**config.mk**
```make
export PLATFORM = asap7
export DESIGN_NAME = as6s_vp_buffer_fifo_ctrl
export DESIGN_NICKNAME = d
export VERILOG_FILES = /design/src/rtl/as6s_vp_buffer_fifo_ctrl.sv
export SDC_FILE = /design/constraint.sdc
export NUM_CORES = 1
export LEC_CHECK = 0
export ABC_AREA = 1
export ABC_CLOCK_PERIOD_IN_PS = 940
export BUFFER_PORTS_ARGS = -buffer_cell BUFx2_ASAP7_75t_R
export CAP_MARGIN = 15
export CORE_MARGIN = 2
export CORE_UTILIZATION = 45
export CORNER = BC
export CTS_CLUSTER_DIAMETER = 50
export DETAILED_ROUTE_END_ITERATION = 10
export PLACE_DENSITY = 0.79
export RECOVER_POWER = 50
export SETUP_SLACK_MARGIN = 2.0
export SYNTH_ARGS = -nofsm -noshare
export SYNTH_HDL_FRONTEND = slang
export SYNTH_SLANG_ARGS = --single-unit
```
**constraint.sdc**
```tcl
# times in ps, capacitances in fF
create_clock -name clk -period 940 [get_ports clk]
set_input_delay 94 -clock clk [delete_from_list [all_inputs] [get_ports clk]]
set_output_delay 94 -clock clk [all_outputs]
set_load 10 [all_outputs]
```
**src/rtl/as6s_vp_buffer_fifo_ctrl.sv**
```systemverilog
// FIFO controller driving the as6s 1r1w ECC RAM wrapper: push stream -> RAM writes,
// prefetch reads absorbed in a small output buffer, pop stream with ECC status and statistics.
module as6s_vp_buffer_fifo_ctrl #(
    parameter int ADDR_WIDTH = 4,
    parameter int DATA_WIDTH = 128,
    parameter int RD_LATENCY = 2,
    parameter int OBUF_DEPTH = 4,
    parameter int CNT_WIDTH  = 8
) (
    input  logic                  clk,
    input  logic                  rst_n,
    input  logic                  wr_vld,
    output logic                  wr_rdy,
    input  logic [DATA_WIDTH-1:0] wr_data,
    output logic                  rd_vld,
    input  logic                  rd_rdy,
    output logic [DATA_WIDTH-1:0] rd_data,
    output logic                  rd_sbit_err,
    output logic                  rd_dbit_err,
    output logic [ADDR_WIDTH-1:0] ram_aa,
    output logic                  ram_csa,
    output logic                  ram_wea,
    output logic [DATA_WIDTH-1:0] ram_da,
    output logic [ADDR_WIDTH-1:0] ram_ab,
    output logic                  ram_csb,
    output logic                  ram_reb,
    input  logic [DATA_WIDTH-1:0] ram_qb,
    input  logic                  ram_single_err,
    input  logic                  ram_double_err,
    input  logic                  ram_ecc_fault,
    input  logic                  err_clr,
    output logic [ADDR_WIDTH+1:0] fifo_cnt,
    output logic [CNT_WIDTH-1:0]  sbit_err_cnt,
    output logic                  dbit_err_sticky,
    output logic                  ecc_fault_sticky
);
    localparam int RAM_DEPTH = 1 << ADDR_WIDTH;
    localparam int OB_AW     = (OBUF_DEPTH > 1) ? $clog2(OBUF_DEPTH) : 1;
    localparam int OB_CW     = $clog2(OBUF_DEPTH + 1);

    typedef struct packed {
        logic                  dbit;
        logic                  sbit;
        logic [DATA_WIDTH-1:0] data;
    } obuf_entry_t;

    logic                  init_r;
    logic [ADDR_WIDTH:0]   wptr, rptr, ram_cnt;
    logic                  ram_full_r;
    logic                  push, pop, rd_issue, capture;
    logic [RD_LATENCY-1:0] vld_sr;
    logic [OB_CW-1:0]      inflight, obuf_cnt;
    logic [OB_AW-1:0]      ob_wr, ob_rd;
    obuf_entry_t           obuf_mem [OBUF_DEPTH];
    obuf_entry_t           head;

    // Both streams transfer a word on a cycle where valid and ready are high together;
    // ready never depends combinationally on valid.
    assign ram_cnt    = wptr - rptr;
    assign ram_full_r = (ram_cnt == (ADDR_WIDTH+1)'(RAM_DEPTH));
    assign wr_rdy     = init_r & ~ram_full_r;
    assign push       = wr_vld & wr_rdy;
    assign rd_vld     = (obuf_cnt != '0);
    assign pop        = rd_vld & rd_rdy;
    assign inflight   = OB_CW'($countones(vld_sr));
    assign capture    = vld_sr[RD_LATENCY-1];

    // Reserving buffer space at issue time guarantees every returning word has a slot.
    assign rd_issue = (ram_cnt != '0) && ((int'(inflight) + int'(obuf_cnt)) < OBUF_DEPTH);

    assign ram_csa = push;
    assign ram_wea = push;
    assign ram_aa  = push ? wptr[ADDR_WIDTH-1:0] : '0;
    assign ram_da  = push ? wr_data : '0;
    assign ram_csb = rd_issue;
    assign ram_reb = rd_issue;
    assign ram_ab  = rd_issue ? rptr[ADDR_WIDTH-1:0] : '0;

    assign head        = obuf_mem[ob_rd];
    assign rd_data     = rd_vld ? head.data : '0;
    assign rd_sbit_err = rd_vld & head.sbit;
    assign rd_dbit_err = rd_vld & head.dbit;

    assign fifo_cnt = (ADDR_WIDTH+2)'(ram_cnt) + (ADDR_WIDTH+2)'(inflight)
                    + (ADDR_WIDTH+2)'(obuf_cnt);

    function automatic logic [OB_AW-1:0] ob_next(input logic [OB_AW-1:0] p);
        return (p == OB_AW'(OBUF_DEPTH - 1)) ? '0 : p + 1'b1;
    endfunction

    always_ff @(posedge clk or negedge rst_n) begin
        if (!rst_n) begin
            init_r   <= 1'b0;
            wptr     <= '0;
            rptr     <= '0;
            vld_sr   <= '0;
            ob_wr    <= '0;
            ob_rd    <= '0;
            obuf_cnt <= '0;
        end else begin
            init_r <= 1'b1;
            if (push)     wptr <= wptr + 1'b1;
            if (rd_issue) rptr <= rptr + 1'b1;
            vld_sr <= {vld_sr[RD_LATENCY-2:0], rd_issue};
            if (capture)  ob_wr <= ob_next(ob_wr);
            if (pop)      ob_rd <= ob_next(ob_rd);
            case ({capture, pop})
                2'b10:   obuf_cnt <= obuf_cnt + 1'b1;
                2'b01:   obuf_cnt <= obuf_cnt - 1'b1;
                default: obuf_cnt <= obuf_cnt;
            endcase
        end
    end

    // Payload storage needs no reset: the read side is gated by rd_vld.
    always_ff @(posedge clk) begin
        if (capture) begin
            obuf_mem[ob_wr] <= '{dbit: ram_double_err, sbit: ram_single_err, data: ram_qb};
        end
    end

    // A new error in the same cycle as err_clr still registers.
    always_ff @(posedge clk or negedge rst_n) begin
        if (!rst_n) begin
            sbit_err_cnt     <= '0;
            dbit_err_sticky  <= 1'b0;
            ecc_fault_sticky <= 1'b0;
        end else begin
            if (capture && ram_single_err) begin
                if (err_clr)            sbit_err_cnt <= CNT_WIDTH'(1);
                else if (!(&sbit_err_cnt)) sbit_err_cnt <= sbit_err_cnt + 1'b1;
            end else if (err_clr) begin
                sbit_err_cnt <= '0;
            end
            if (capture && ram_double_err) dbit_err_sticky <= 1'b1;
            else if (err_clr)              dbit_err_sticky <= 1'b0;
            if (capture && ram_ecc_fault)  ecc_fault_sticky <= 1'b1;
            else if (err_clr)              ecc_fault_sticky <= 1'b0;
        end
    end
endmodule

```
Word-level counts from Yosys, hierarchy flattened
Memories as Yosys holds them, arrays and structs flattened.
Cells that the tools add are included.

word-level totals
  flip-flop bits (word level) = 30
  memory bits (writable) = 520
  memories kept = 1
  input bits = 264
  output and inout bits = 288

cells by class
  reductions and logical operators = 12
  multiplexer cells = 16
  bitwise operators = 6
  add/sub/neg operators = 12
  $lt $le $gt $ge = 1
  equality and inequality tests = 6

memory list
  name      depth  width  rd ports  clocked after Yosys merged registers in  write ports  line  source
  obuf_mem  4      130    1         0                                        1            54    obuf_entry_t obuf_mem [OBUF_DEPTH];

operator list
  cell                                                        number
  2-to-1 mux 128 bit                                          2
  2-to-1 mux 8 bit                                            4
  adder 5 x 1 -> 5 bit, second input constant                 2
  adder 8 x 1 -> 8 bit, second input constant                 1
  2-to-1 mux 4 bit                                            2
  AND reduction 8 bit                                         1
  nonzero test 2 bit                                          4
  adder 5 x 2 -> 6 bit                                        1
  adder 6 x 3 -> 6 bit                                        1
  == test 2 bit, second input constant                        3
  one-hot mux 3 bit (2 select lines)                          1
  AND 1 bit                                                   5
  == test 5 bit, second input constant                        1
  2-to-1 mux 1 bit                                            5
  nonzero test 5 bit                                          1
  subtractor 5 bit                                            1
  adder 2 x 1 -> 2 bit, second input constant                 2
  adder 2 x 3 -> 4 bit                                        1
  logical AND 1 bit                                           4
  less-than comparator 4 x 3 -> 1 bit, second input constant  1
  2-to-1 mux 2 bit                                            2
  adder 3 x 1 -> 3 bit, second input constant                 1
  nonzero test 3 bit                                          1
  subtractor 3 x 1 -> 3 bit, second input constant            1
  other kinds (5)                                             5

Logic depth before layout (Yosys ltp)
Gate-level depths: netlist of run 1.

  depth after elaboration = 6
  mapped depth = 12

Worst setup path after synthesis of run 1
Ideal clock, no wire load.

  path kind = flip-flop to output port
  from = register wptr[0]
  to = output port fifo_cnt[4]
  slack = 553.9 ps
  arrival = 292.1 ps
  cell stages (with the launch flop) = 11
  cells stage by stage = DFFASRHQNx1 INVx2 NOR2x1 FAx1 INVx1 FAx1 AND2x2 NAND2x1 AOI21x1 AOI21x1 XOR2x2

between the ends
  word-level cells in the longest chain between the ends = 3

RTL lines
  element                   line  source
  start: declaration        48    logic [ADDR_WIDTH:0] wptr, rptr, ram_cnt;
  start signal: assignment  102   if (push) wptr <= wptr + 1'b1;
  subtractor 5 bit          59    assign ram_cnt = wptr - rptr;
  adder 5 x 2 -> 6 bit      84    assign fifo_cnt = (ADDR_WIDTH+2)'(ram_cnt) + (ADDR_WIDTH+2)'(inflight)
  adder 6 x 3 -> 6 bit      85    + (ADDR_WIDTH+2)'(obuf_cnt);
  end: declaration          32    output logic [ADDR_WIDTH+1:0] fifo_cnt,

No other way between the ends.

Final worst setup path of run 1
  from = register wptr[0]
  to = output port ram_da[29]

between the ends
  word-level cells in the longest chain between the ends = 6

RTL lines
  element             line  source
  subtractor 5 bit    59
  == test 5 bit       60    assign ram_full_r = (ram_cnt == (ADDR_WIDTH+1)'(RAM_DEPTH));
  inverter 1 bit      61    assign wr_rdy = init_r & ~ram_full_r;
  AND 1 bit           61
  AND 1 bit           62    assign push = wr_vld & wr_rdy;
  2-to-1 mux 128 bit  74    assign ram_da = push ? wr_data : '0;
  end: declaration    23    output logic [DATA_WIDTH-1:0] ram_da,

No other way between the ends.

==> summary.md, run 1 <==
| Metric | Value |
|---|---|
| CTS Buf Count | 28 |
| Hold crit path type | input pin to asynchronous set/reset pin |
| Wire per inst | 2.68 µm |
| WP data required | 846 ps |
| Row cnt | 107 |
| DRT iter0 DRCs | 629 |
| Clock Tree Buf Depth | 3 |
| Slew Viols, Final | approximately 1100 |
| CTS Sinks | 550 |
| Number of vias per cell | 7.67 |
| Relative max-transition margin | -98.4% |
| Post-CTS Hold Fix Bufs | 0 |
| Seq cells post-synth | 550 |
| Gate power share | 60.5% |
| Place WS | approximately 460 ps |
| Post-CTS Setup Bufs | 0 |
| Synth Cell Area | 385 µm² |
| Fin worst setup slack | 222 ps |
| Die W | 33.3 µm |
| Yosys warnings | 1 |
| Final net count | between 3000 and 4000 |
| Internal power | 3.86 mW |
| Layout Skew | just over 8 ps |
| Port bufs | between 500 and 600 |
| CTS H-Tree Depth | 1 |
| Final Hold Vio Count | 0 |
| Leak Pwr | roughly 250 nW |
| Final-layout fill cell count | 4105 |
| Final ANT Viol Nets | 0 |
| Failing checks | max-capacitance violations, max-slew violations |
| Setup TNS | 0 ps |
| Finish-stage setup viols | 0 |
| Slowest stage delay, CP | 123 ps |
| First-pass GRT wire length | 13900 µm |
| Crit end category | primary output |
| Core area | 842 µm² |
| Synthesized area per cell | 0.136 µm² |
| Layout overhead on the synthesized area | 11.7% |
| Unique cell type count in the Yosys netlist | 32 |
| Tot Pwr | a little under 7 mW |
| Share of layout cells above drive strength 1 | about 33% |
| Peak supply drop | 6.03 mV |
| Final period util | 76.4% |
| Clock-pin slew on the worst setup and hold paths | 16 ps |
| Slew @ Worst Pin | 635 ps |
| Final Non-Filler Cells | roughly 3500 |
| Initial Util | 45.7% |
| Data arrival, critical path | 624 ps |
| Switching Share | 43.9% |
| Synth Instances | 2824 |
| Fmax | 1.39 GHz |
| Routed wire length | 9390 µm |
| Die Y | 33.3 µm |
| Clock power share | 10.3% |
| Ant diodes | 0 |
| Routability congestion estimate from global placement | about 0.7 |
| Sequential area share after synthesis | 42.3% |
| Maximum fanout along the worst path | ~110 |
| Cells after DPL | 3445 |
| CTS root buf | BUFx8 |
| Net Sw Power | 3.02 mW |
| GRT Total Usage | 9.68% |
| Sequential share of power | 29.2% |
| Worst skew pair latency | between 70 and 80 ps |
| Startpoint Class | flip-flop |
| Min Tclk post-route | 718 ps |
| Crit-path cells | INVx1 -> NOR2x1 -> FAx1 -> INVx1 -> XOR2x2 -> INVx1 -> NAND2x1 -> AOI21x1 -> AOI21x1 -> BUFx2 -> AND3x4 -> BUFx2 |
| Vias in the first global route | 24000 |
| Max Cap Viol | 9 |
| Dpl hpwl | ~6400 µm |
| Largest net degree at the start of global routing | roughly 130 |
| # DRC | 0 |
| Critical path type | flip-flop to primary output |
| IO Count | 552 |
| Vias | 26800 |
| Grt total ovfl | 0 |
| Status | complete, but fails checks |
| Post-cts sizing count | 0 |
| Unrepaired setup endpoints after global routing | false |
| TritonCTS clock tree | built |
| 1st-pass router iterations | 4 |
| Most used cell along the critical path | INVx1 |
| Crit path max-delay cell type | BUFx2 |
| PD cells | about 16000 mW/mm² |
| Die area | 0.00111 mm² |
==> path summary, 6_finish.rpt <==
check / start / end / slack (ps) / depth (start not counted)
max in group asynchronous: rst_n / ob_rd[0]$_DFFE_PN0P_ / 875 / 1
worst max register to register: vld_sr[1]$_DFF_PN0_ / obuf_mem[1][48]$_DFFE_PP_ / 301 / 5
worst min-delay path: rst_n / sbit_err_cnt[5]$_DFFE_PN0P_ / 23 / 1
worst min register to register: sbit_err_cnt[3]$_DFFE_PN0P_ / sbit_err_cnt[3]$_DFFE_PN0P_ / 38 / 1
worst max-delay path: wptr[0]$_DFFE_PN0P_ / ram_da[29] / 222 / 12
min in group clk: ram_qb[1] / obuf_mem[2][1]$_DFFE_PP_ / 29 / 2
==> critical path: cells and delay by family, from the launching register on <==
kind	cells	cell delay [ps]
buffers and inverters	5	198
AOI/OAI and AO/OA	2	22
DFF	1	60
adders and majority gates	1	26
xor gates and xnor gates	1	29
and+or+nand+nor	3	85
==> power by group through the flow <==
stage                     sequential [mW]  combinational [mW]  clock, mW
after global placement               2.04                4.00          0
after floorplan                      2.00                3.45          0
final                                2.01                4.16      0.708
after CTS                            2.01                4.04      0.716
after global routing                 2.03                4.31      0.739
after detailed placement             2.04                4.02          0
==> cell usage in the layout, fill, tap and decap left out <==
cell type,n
AO21x1,785
BUFx2,560
DFFHQNx1,520
NAND2x1,288
NOR2x1,281
OA21x2,260
AOI21x1,137
AND3x4,119
INVx1,36
TIEHIx1,31
DFFASRHQNx1,30
BUFx16f,28
AND3x1,22
XOR2x2,22
OAI21x1,20
AND2x2,12
BUFx3,10
XNOR2x2,8
NAND3x1,6
OAI22x1,6
INVx3,6
BUFx12,6
BUFx6f,5
AO22x1,4
FAx1,4
BUFx24,4
BUFx4f,4
BUFx8,3
INVx4,2
CKINVDCx8,2
AO221x1,1
OR3x1,1
AO32x1,1
XOR2x1,1
NOR2x2,1
INVx2,1
NAND2x2,1
CKINVDCx6p67,1
INVx5,1
==> layout make-up <==
cell class / instances / area [µm²] / share of cell area, %
inverter: 41 / 1.94 / 0.451
multi-input combinational: 1980 / 199 / 46.3
tie: 31 / 1.36 / 0.315
timing repair buffer: 576 / 43.0 / 9.99
tap: 268 / 7.81 / 1.82
sequential: 550 / 163 / 37.9
clock buffer: 44 / 12.6 / 2.92
clock inverter: 8 / 1.40 / 0.325
==> cells by family after synthesis <==
| family | synth area share, % |
|---|---|
| buf+inv | 5.94 |
| flops | 42.3 |
| simple gates | 20.3 |
| compound gates | 29.9 |
| other cells | 0.0114 |
| fa+ha+maj | 0.212 |
| xor+xnor | 1.29 |
==> sequential cells by signal, summed over array words and instances, names as in the netlist, 2 cells and up <==
register and cells:
vld_sr 2, ob_wr 2, obuf_cnt 3, rptr 5, sbit_err_cnt 8, ob_rd 2
wptr 5, obuf_mem 520
==> stage by stage <==
| stage | hold slack (ps) | utilization, % | cell area, µm² |
|---|---|---|---|
| after floorplan | 36.2 | - | 387 |
| after CTS | 21.7 | 51.2 | 431 |
| after detailed placement | 38.4 | 49.5 | 417 |
| final | 23.1 | 51.1 | 430 |
| after global placement | 37.4 | 49.5 | 417 |
| after global routing | 21.1 | 51.1 | 430 |
==> cell usage after synthesis (all sizes together) <==
library cell,count,area [µm²]
AO21,785,68.7
DFFHQN,520,152
NAND2,289,25.3
NOR2,282,24.7
OA21,260,26.5
BUF,252,21.0
AND3,141,26.2
AOI21,137,16.0
INV,41,1.90
DFFASRHQN,30,11.4
XOR2,23,3.70
OAI21,20,2.33
AND2,12,1.05
XNOR2,8,1.28
NAND3,6,0.962
OAI22,6,0.875
AO22,4,0.525
FA,4,0.816
AO221,1,0.146
AO32,1,0.117
OR3,1,0.0875
TIEHI,1,0.0437
==> routing by layer <==
metal / part of all wire, % / wire length, µm / track usage (%)
M2: 36 / 3340 / 21.1
M4: 13 / 1240 / 4.97
M3: 43 / 4020 / 17.4
M5: 8.3 / 775 / 4.50
M6: 0.17 / 16 / 0.110
M7: 0 / 0 / 0
(Power assumes the default switching activity.)
==> run 2: changes to the inputs <==
--- a/config.mk
+++ b/config.mk
@@ -6,7 +6,7 @@
 export NUM_CORES = 1
 export LEC_CHECK = 0
 export ABC_AREA = 1
-export ABC_CLOCK_PERIOD_IN_PS = 940
+export ABC_CLOCK_PERIOD_IN_PS = 644
 export BUFFER_PORTS_ARGS = -buffer_cell BUFx2_ASAP7_75t_R
 export CAP_MARGIN = 15
 export CORE_MARGIN = 2
@@ -14,7 +14,7 @@
 export CORNER = BC
 export CTS_CLUSTER_DIAMETER = 50
 export DETAILED_ROUTE_END_ITERATION = 10
-export PLACE_DENSITY = 0.79
+export PLACE_DENSITY = 0.82
 export RECOVER_POWER = 50
 export SETUP_SLACK_MARGIN = 2.0
 export SYNTH_ARGS = -nofsm -noshare
==> constraint.sdc (replaced) <==
# times in ps, capacitances in fF
create_clock -name clk -period 644 [get_ports clk]
set_input_delay 64.4 -clock clk [delete_from_list [all_inputs] [get_ports clk]]
set_output_delay 64.4 -clock clk [all_outputs]
set_load 10 [all_outputs]
==> run 2 against run 1 <==
Net effect:
- the flow still finishes with violations (max-capacitance violations, max-slew violations)
- global-route usage up 0.087 points
- non-clock buffer count rose by 125
- count of clock-buffer cells in the layout fell by 8
- routed wire length rose by 0.34%
- largest cell class unchanged
==> summary.md, run 2 (same netlist as run 1, synthesis figures left out) <==
| Metric | Value |
|---|---|
| Status | complete, but fails checks |
| Failing checks | max-capacitance violations, max-slew violations |
| IO Count | 552 |
| Clock Tree Buf Depth | 3 |
| Die Y | 33.3 µm |
| Routed wire length | about 9400 µm |
| Wire per inst | 2.60 µm |
| First-pass GRT wire length | approximately 14000 µm |
| Hold_sp | ram_qb[43] |
| Peak supply drop | 7.67 mV |
| Crit-path cells | INVx1 -> NOR2x1 -> FAx1 -> INVx1 -> XOR2x2 -> INVx1 -> NAND2x1 -> AOI21x1 -> AOI21x1 -> BUFx2 -> BUFx6f -> AND3x4 -> BUFx2 |
| Vias | about 28000 |
| Row cnt | 107 |
| # DRC | 0 |
| Relative max-transition margin | -103% |
| Largest net degree at the start of global routing | 116 |
| Most frequent cells in the layout | 785 x AO21x1, 674 x BUFx2, 520 x DFFHQNx1, 288 x NAND2x1, 281 x NOR2x1 |
| Hold Path Cell Cnt | 2 |
| M3 wire length | 4210 µm |
| Final ANT Viol Nets | 0 |
| Final net count | 3601 |
| 1st-pass router iterations | 4 |
| Vias in the first global route | 25100 |
| Share of layout cells above drive strength 1 | 35.3% |
| Post-CTS Hold Fix Bufs | 105 |
| Slew Viols, Final | around 250 |
| Crit path max-delay cell type | DFFASRHQNx1 |
| Unrepaired setup endpoints after global routing | false |
| Max FFs per register | 520 |
| Slowest stage delay, CP | 59 ps |
| Most used cell along the critical path | INVx1 |
| Critical path type | flip-flop to primary output |
| Number of vias per cell | around 7.6 |
| Port bufs | 551 |
| CTS root buf | BUFx8 |
| Finish-stage setup viols | 0 |
| Routability congestion estimate from global placement | 0.651 |
| Worst skew pair latency | 77 ps |
| Tot Pwr | approximately 10 mW |
| WP depth | 13 |
| Setup TNS | 0 ps |
| Core area | around 840 µm² |
| Layout overhead on the synthesized area | 13.9% |
| Maximum fanout along the worst path | 59 |
| CTS Sinks | 550 |
| Worst path buffer plus inverter count | 6 |
| WP data required | just under 600 ps |
| Reg2reg end | obuf_mem[0][76]$_DFFE_PP_ |
| Clock-pin slew on the worst setup and hold paths | 19 ps |
| Data arrival, critical path | 472 ps |
| Top Registers | obuf_mem x520, sbit_err_cnt x8 |
| Layout Skew | 9.99 ps |
| Die W | 33.3 µm |
| Final period util | 83.3% |
| Grt total ovfl | 0 |
| Post-cts sizing count | 0 |
| WL M2 | between 3000 and 4000 µm |
| Dpl hpwl | 6450 µm |
| Largest reg by FF count | obuf_mem |
| CP top delay family | buffers and inverters |
| Startpoint Class | flip-flop |
| Die area | 0.00111 mm² |
| Crit end category | primary output |
| CTS H-Tree Depth | 1 |
| Ant diodes | 0 |
| GRT Total Usage | 9.77% |
| Leak Pwr | 255 nW |
| Max Cap Viol | 2 |
| Fmax | 1.86 GHz |
| Setup slack, reg-to-reg | 118 ps |
| Hold Path Sink | obuf_mem[1][43]$_DFFE_PP_ |
| Min Tclk post-route | about 540 ps |
| Hold crit path type | input pin to flip-flop |
| Final Hold Vio Count | 0 |
| Commonest non-fill, non-tap cell in the layout | AO21x1 |
| Initial Util | 45.7% |
| CTS Buf Count | 28 |
| M4 Wirelength | between 1000 and 1500 µm |
| Post-CTS Setup Bufs | 0 |
| DRT iter0 DRCs | 601 |
| Slew @ Worst Pin | 651 ps |
| TritonCTS clock tree | built |
| PD cells | between 20000 and 25000 mW/mm² |
| Reg2Reg Depth | 4 |
| Reg-to-reg critical path startpoint | vld_sr[1]$_DFF_PN0_ |
## run 2: stage by stage
stage	utilization [%]	hold WS, ps	worst slack, ps	std cells	area [µm²]
floorplan	-	36.2	288	2854	387
global placement	49.6	37.1	213	3459	418
detailed placement	49.6	37.3	207	3459	418
CTS	52.1	0.0209	119	3616	439
global route	52.1	0.150	99.8	3623	439
finish	52.1	3.47	107	3623	439
## run 2: worst max-delay path by stage
stage	slack, ps	endpoint	from
6_report	107	ram_da[80]	wptr[0]$_DFFE_PN0P_
3_3_place_gp	213	ram_da[80]	wptr[0]$_DFFE_PN0P_
5_1_grt	100	obuf_mem[0][65]$_DFFE_PP_	vld_sr[1]$_DFF_PN0_
4_1_cts	119	ram_da[80]	wptr[0]$_DFFE_PN0P_
2_1_floorplan	288	fifo_cnt[4]	wptr[0]$_DFFE_PN0P_
3_5_place_dp	207	ram_da[80]	wptr[0]$_DFFE_PN0P_
## run 2: per-layer routing
| metal | vias to the layer above | part of all wire, % | GRT usage [%] |
|---|---|---|---|
| M7 | - | 0 | 0 |
| M6 | 0 | 0 | 0 |
| M5 | 2 | 7.1 | 3.85 |
| M4 | 510 | 12 | 3.94 |
| M3 | 1795 | 45 | 18.3 |
| M2 | 14800 | 36 | 21.9 |
| M1 | 10600 | - | - |
## run 2: layout make-up
type,instances,area [µm²]
repair buffers,701,52.3
multi-input cells,1980,200
tie cells,31,1.36
clock buffers,36,10.6
clock inverters,16,2.25
flip-flops and latches,550,163
inverters,41,1.94
fillers,3967,404
well taps,268,7.81
## run 2: power by group
part	total [mW]	switching [mW]	leakage, nW	internal [mW]
clock	0.973	0.483	12.0	0.491
sequential	2.95	0.481	82.1	2.47
combinational	5.94	3.47	161	2.47
==> run 3: changes to the inputs <==
--- a/config.mk
+++ b/config.mk
@@ -6,7 +6,7 @@
 export NUM_CORES = 1
 export LEC_CHECK = 0
 export ABC_AREA = 1
-export ABC_CLOCK_PERIOD_IN_PS = 644
+export ABC_CLOCK_PERIOD_IN_PS = 470
 export BUFFER_PORTS_ARGS = -buffer_cell BUFx2_ASAP7_75t_R
 export CAP_MARGIN = 15
 export CORE_MARGIN = 2
==> constraint.sdc (replaced) <==
# times in ps, capacitances in fF
create_clock -name clk -period 470 [get_ports clk]
set_input_delay 47 -clock clk [delete_from_list [all_inputs] [get_ports clk]]
set_output_delay 47 -clock clk [all_outputs]
set_load 10 [all_outputs]
==> run 3 against run 2 <==
Net effect:
- largest power group unchanged
- worst setup slack got worse by 93 ps
- non-clock buffer count increased by 214
- largest cell class unchanged
- clock skew increased by 3.1 ps
- first-iteration DRC count decreased by 6.3%
- register-to-register slack got worse by 98 ps
- clock power increased by 37%
- the run still ends with max-capacitance violations, max-slew violations unresolved
==> summary.md, run 3 (same netlist as run 1, synthesis figures left out) <==
| Metric | Value |
|---|---|
| Status | complete, but fails checks |
| Failing checks | max-capacitance violations, max-slew violations |
| GRT Total Usage | roughly a tenth |
| TritonCTS clock tree | built |
| Die Y | 33.3 µm |
| First-pass GRT wire length | 14700 µm |
| Commonest non-fill, non-tap cell in the layout | BUFx2 |
| CTS Sinks | 550 |
| Layout Skew | 13.0 ps |
| Internal power | 7.42 mW |
| Max FFs per register | 520 |
| Ant diodes | 0 |
| Worst skew pair latency | 83 ps |
| Min Tclk post-route | 456 ps |
| WP data required | 423 ps |
| Setup slack, reg-to-reg | 20 ps |
| Layout overhead on the synthesized area | 17.9% |
| Clock-pin slew on the worst setup and hold paths | about 16 ps |
| CTS root buf | BUFx8 |
| Top Registers | obuf_mem x520, sbit_err_cnt x8 |
| Relative max-transition margin | -43.1% |
| Worst Setup SP | rptr[1]$_DFFE_PN0P_ |
| Core area | 842 µm² |
| Port bufs | 551 |
| Finish-stage setup viols | 0 |
| Cells after DPL | 3476 |
| Largest net degree at the start of global routing | 99 |
| Die W | 33.3 µm |
| Grt total ovfl | 0 |
| Vias | between 20000 and 30000 |
| Sequential share of power | 29.9% |
| Slew @ Worst Pin | approximately 460 ps |
| Clock power share | 9.9% |
| CP endpoint | fifo_cnt[4] |
| Critical path type | flip-flop to primary output |
| Row cnt | 107 |
| Maximum fanout along the worst path | 8 |
| Fmax | 2.19 GHz |
| Hold crit path type | input pin to flip-flop |
| Switching Share | 45.0% |
| 1st-pass router iterations | 5 |
| CTS H-Tree Depth | 1 |
| Leak Pwr | 264 nW |
| Vias in the first global route | between 20000 and 30000 |
| Reg2Reg Depth | 4 |
| Core Util, Final | 53.9% |
| Die area | between 0.001 and 0.0015 mm² |
| Routed wire length | about 9700 µm |
| Peak supply drop | 7.78 mV |
| Largest reg by FF count | obuf_mem |
| Startpoint Class | flip-flop |
| Final period util | 96.9% |
| Routability congestion estimate from global placement | 0.649 |
| Clock Tree Buf Depth | 3 |
| Number of vias per cell | between 7 and 8 |
| PD cells | between 20000 and 30000 mW/mm² |
| Final Hold Vio Count | 0 |
| CTS Buf Count | 28 |
| Reg2reg end | obuf_mem[0][59]$_DFFE_PP_ |
| Final Non-Filler Cells | 3836 |
| # DRC | 0 |
| Setup TNS | 0 ps |
| IO Count | 552 |
| Reg-to-reg critical path startpoint | vld_sr[1]$_DFF_PN0_ |
| Final net count | 3815 |
| Net Sw Power | 6.07 mW |
| Gate power share | 60.2% |
| Initial Util | 45.7% |
| Final ANT Viol Nets | 0 |
| Wire per inst | 2.52 µm |
| DRT iter0 DRCs | 563 |
| Data arrival, critical path | 409 ps |
| Crit end category | primary output |
| Share of layout cells above drive strength 1 | 39.2% |
| Dpl hpwl | 6690 µm |
| Max Cap Viol | 1 |
| Most frequent cells in the layout | 877 x BUFx2, 785 x AO21x1, 520 x DFFHQNx1, 288 x NAND2x1, 281 x NOR2x1 |
| Slew Viols, Final | 101 |
run 3: cell count changes in the layout (fill, tap and decap cells not counted), sizes merged:
cell     delta
BUF       +222
INV         -8
CKINVDC     -1
run 3: routing by layer:
layer	routed length, µm	GRT usage, %	share of wire (%)
M2	3520	22.7	36
M3	4440	19.5	46
M4	1060	3.07	11
M5	601	3.44	6.2
M6	48	0.477	0.50
M7	0	0	0
run 3: worst min-delay path by stage:
stage	from	to	slack (ps)	cells past startpoint
after floorplan	rst_n	dbit_err_sticky$_DFFE_PN0P_	30	0
after global placement	sbit_err_cnt[2]$_DFFE_PN0P_	sbit_err_cnt[2]$_DFFE_PN0P_	37	1
after detailed placement	sbit_err_cnt[3]$_DFFE_PN0P_	sbit_err_cnt[3]$_DFFE_PN0P_	38	1
after CTS	ram_qb[78]	obuf_mem[1][78]$_DFFE_PP_	0.1	3
after global routing	ram_qb[77]	obuf_mem[2][77]$_DFFE_PP_	0.1	3
final	ram_qb[77]	obuf_mem[2][77]$_DFFE_PP_	4	3
run 3: cell type report:
cell class                 instances  area [µm²]
clock buffer                      44        11.7
clock inverter                     7        1.01
fill                            3803         388
inverter                          41        1.95
multi-input combinational       1980         200
sequential                       550         163
tap                              268        7.81
tie                               31        1.36
timing repair buffer             915        68.1
run 3: worst max-delay path: stages, from the launching register on:
cell         delay (ps)
DFFASRHQNx1          69
INVx4                17
FAx1                 42
INVx1                17
FAx1                 60
AND2x2               29
NAND2x1              11
AOI21x1              11
AOI21x1              14
XOR2x2               27
BUFx2                25
run 3: through the flow:
step	setup slack (ps)	cell area [µm²]	power [mW]	hold slack, ps
floorplan	131	387	10.9	30.1
global placement	89.0	420	12.0	36.9
detailed placement	82.0	420	12.1	37.6
CTS	4.82	455	13.5	0.106
global route	-1.97	454	13.9	0.125
finish	14.3	454	13.5	3.95
run 3: what timing repair did:
item,CTS,global route
resized for setup,0,0
pin swaps,1,0
setup buffers,2,4
hold buffers,298,5
hold endpoints to repair,563,14
setup endpoints to repair,132,1
run 3: power by group through the flow:
stage | clock (mW) | combinational [mW] | sequential [mW]
global route | 1.39 | 8.43 | 4.08
detailed placement | 0 | 7.99 | 4.09
floorplan | 0 | 6.90 | 4.01
global placement | 0 | 7.95 | 4.08
finish | 1.33 | 8.13 | 4.03
CTS | 1.34 | 8.11 | 4.03
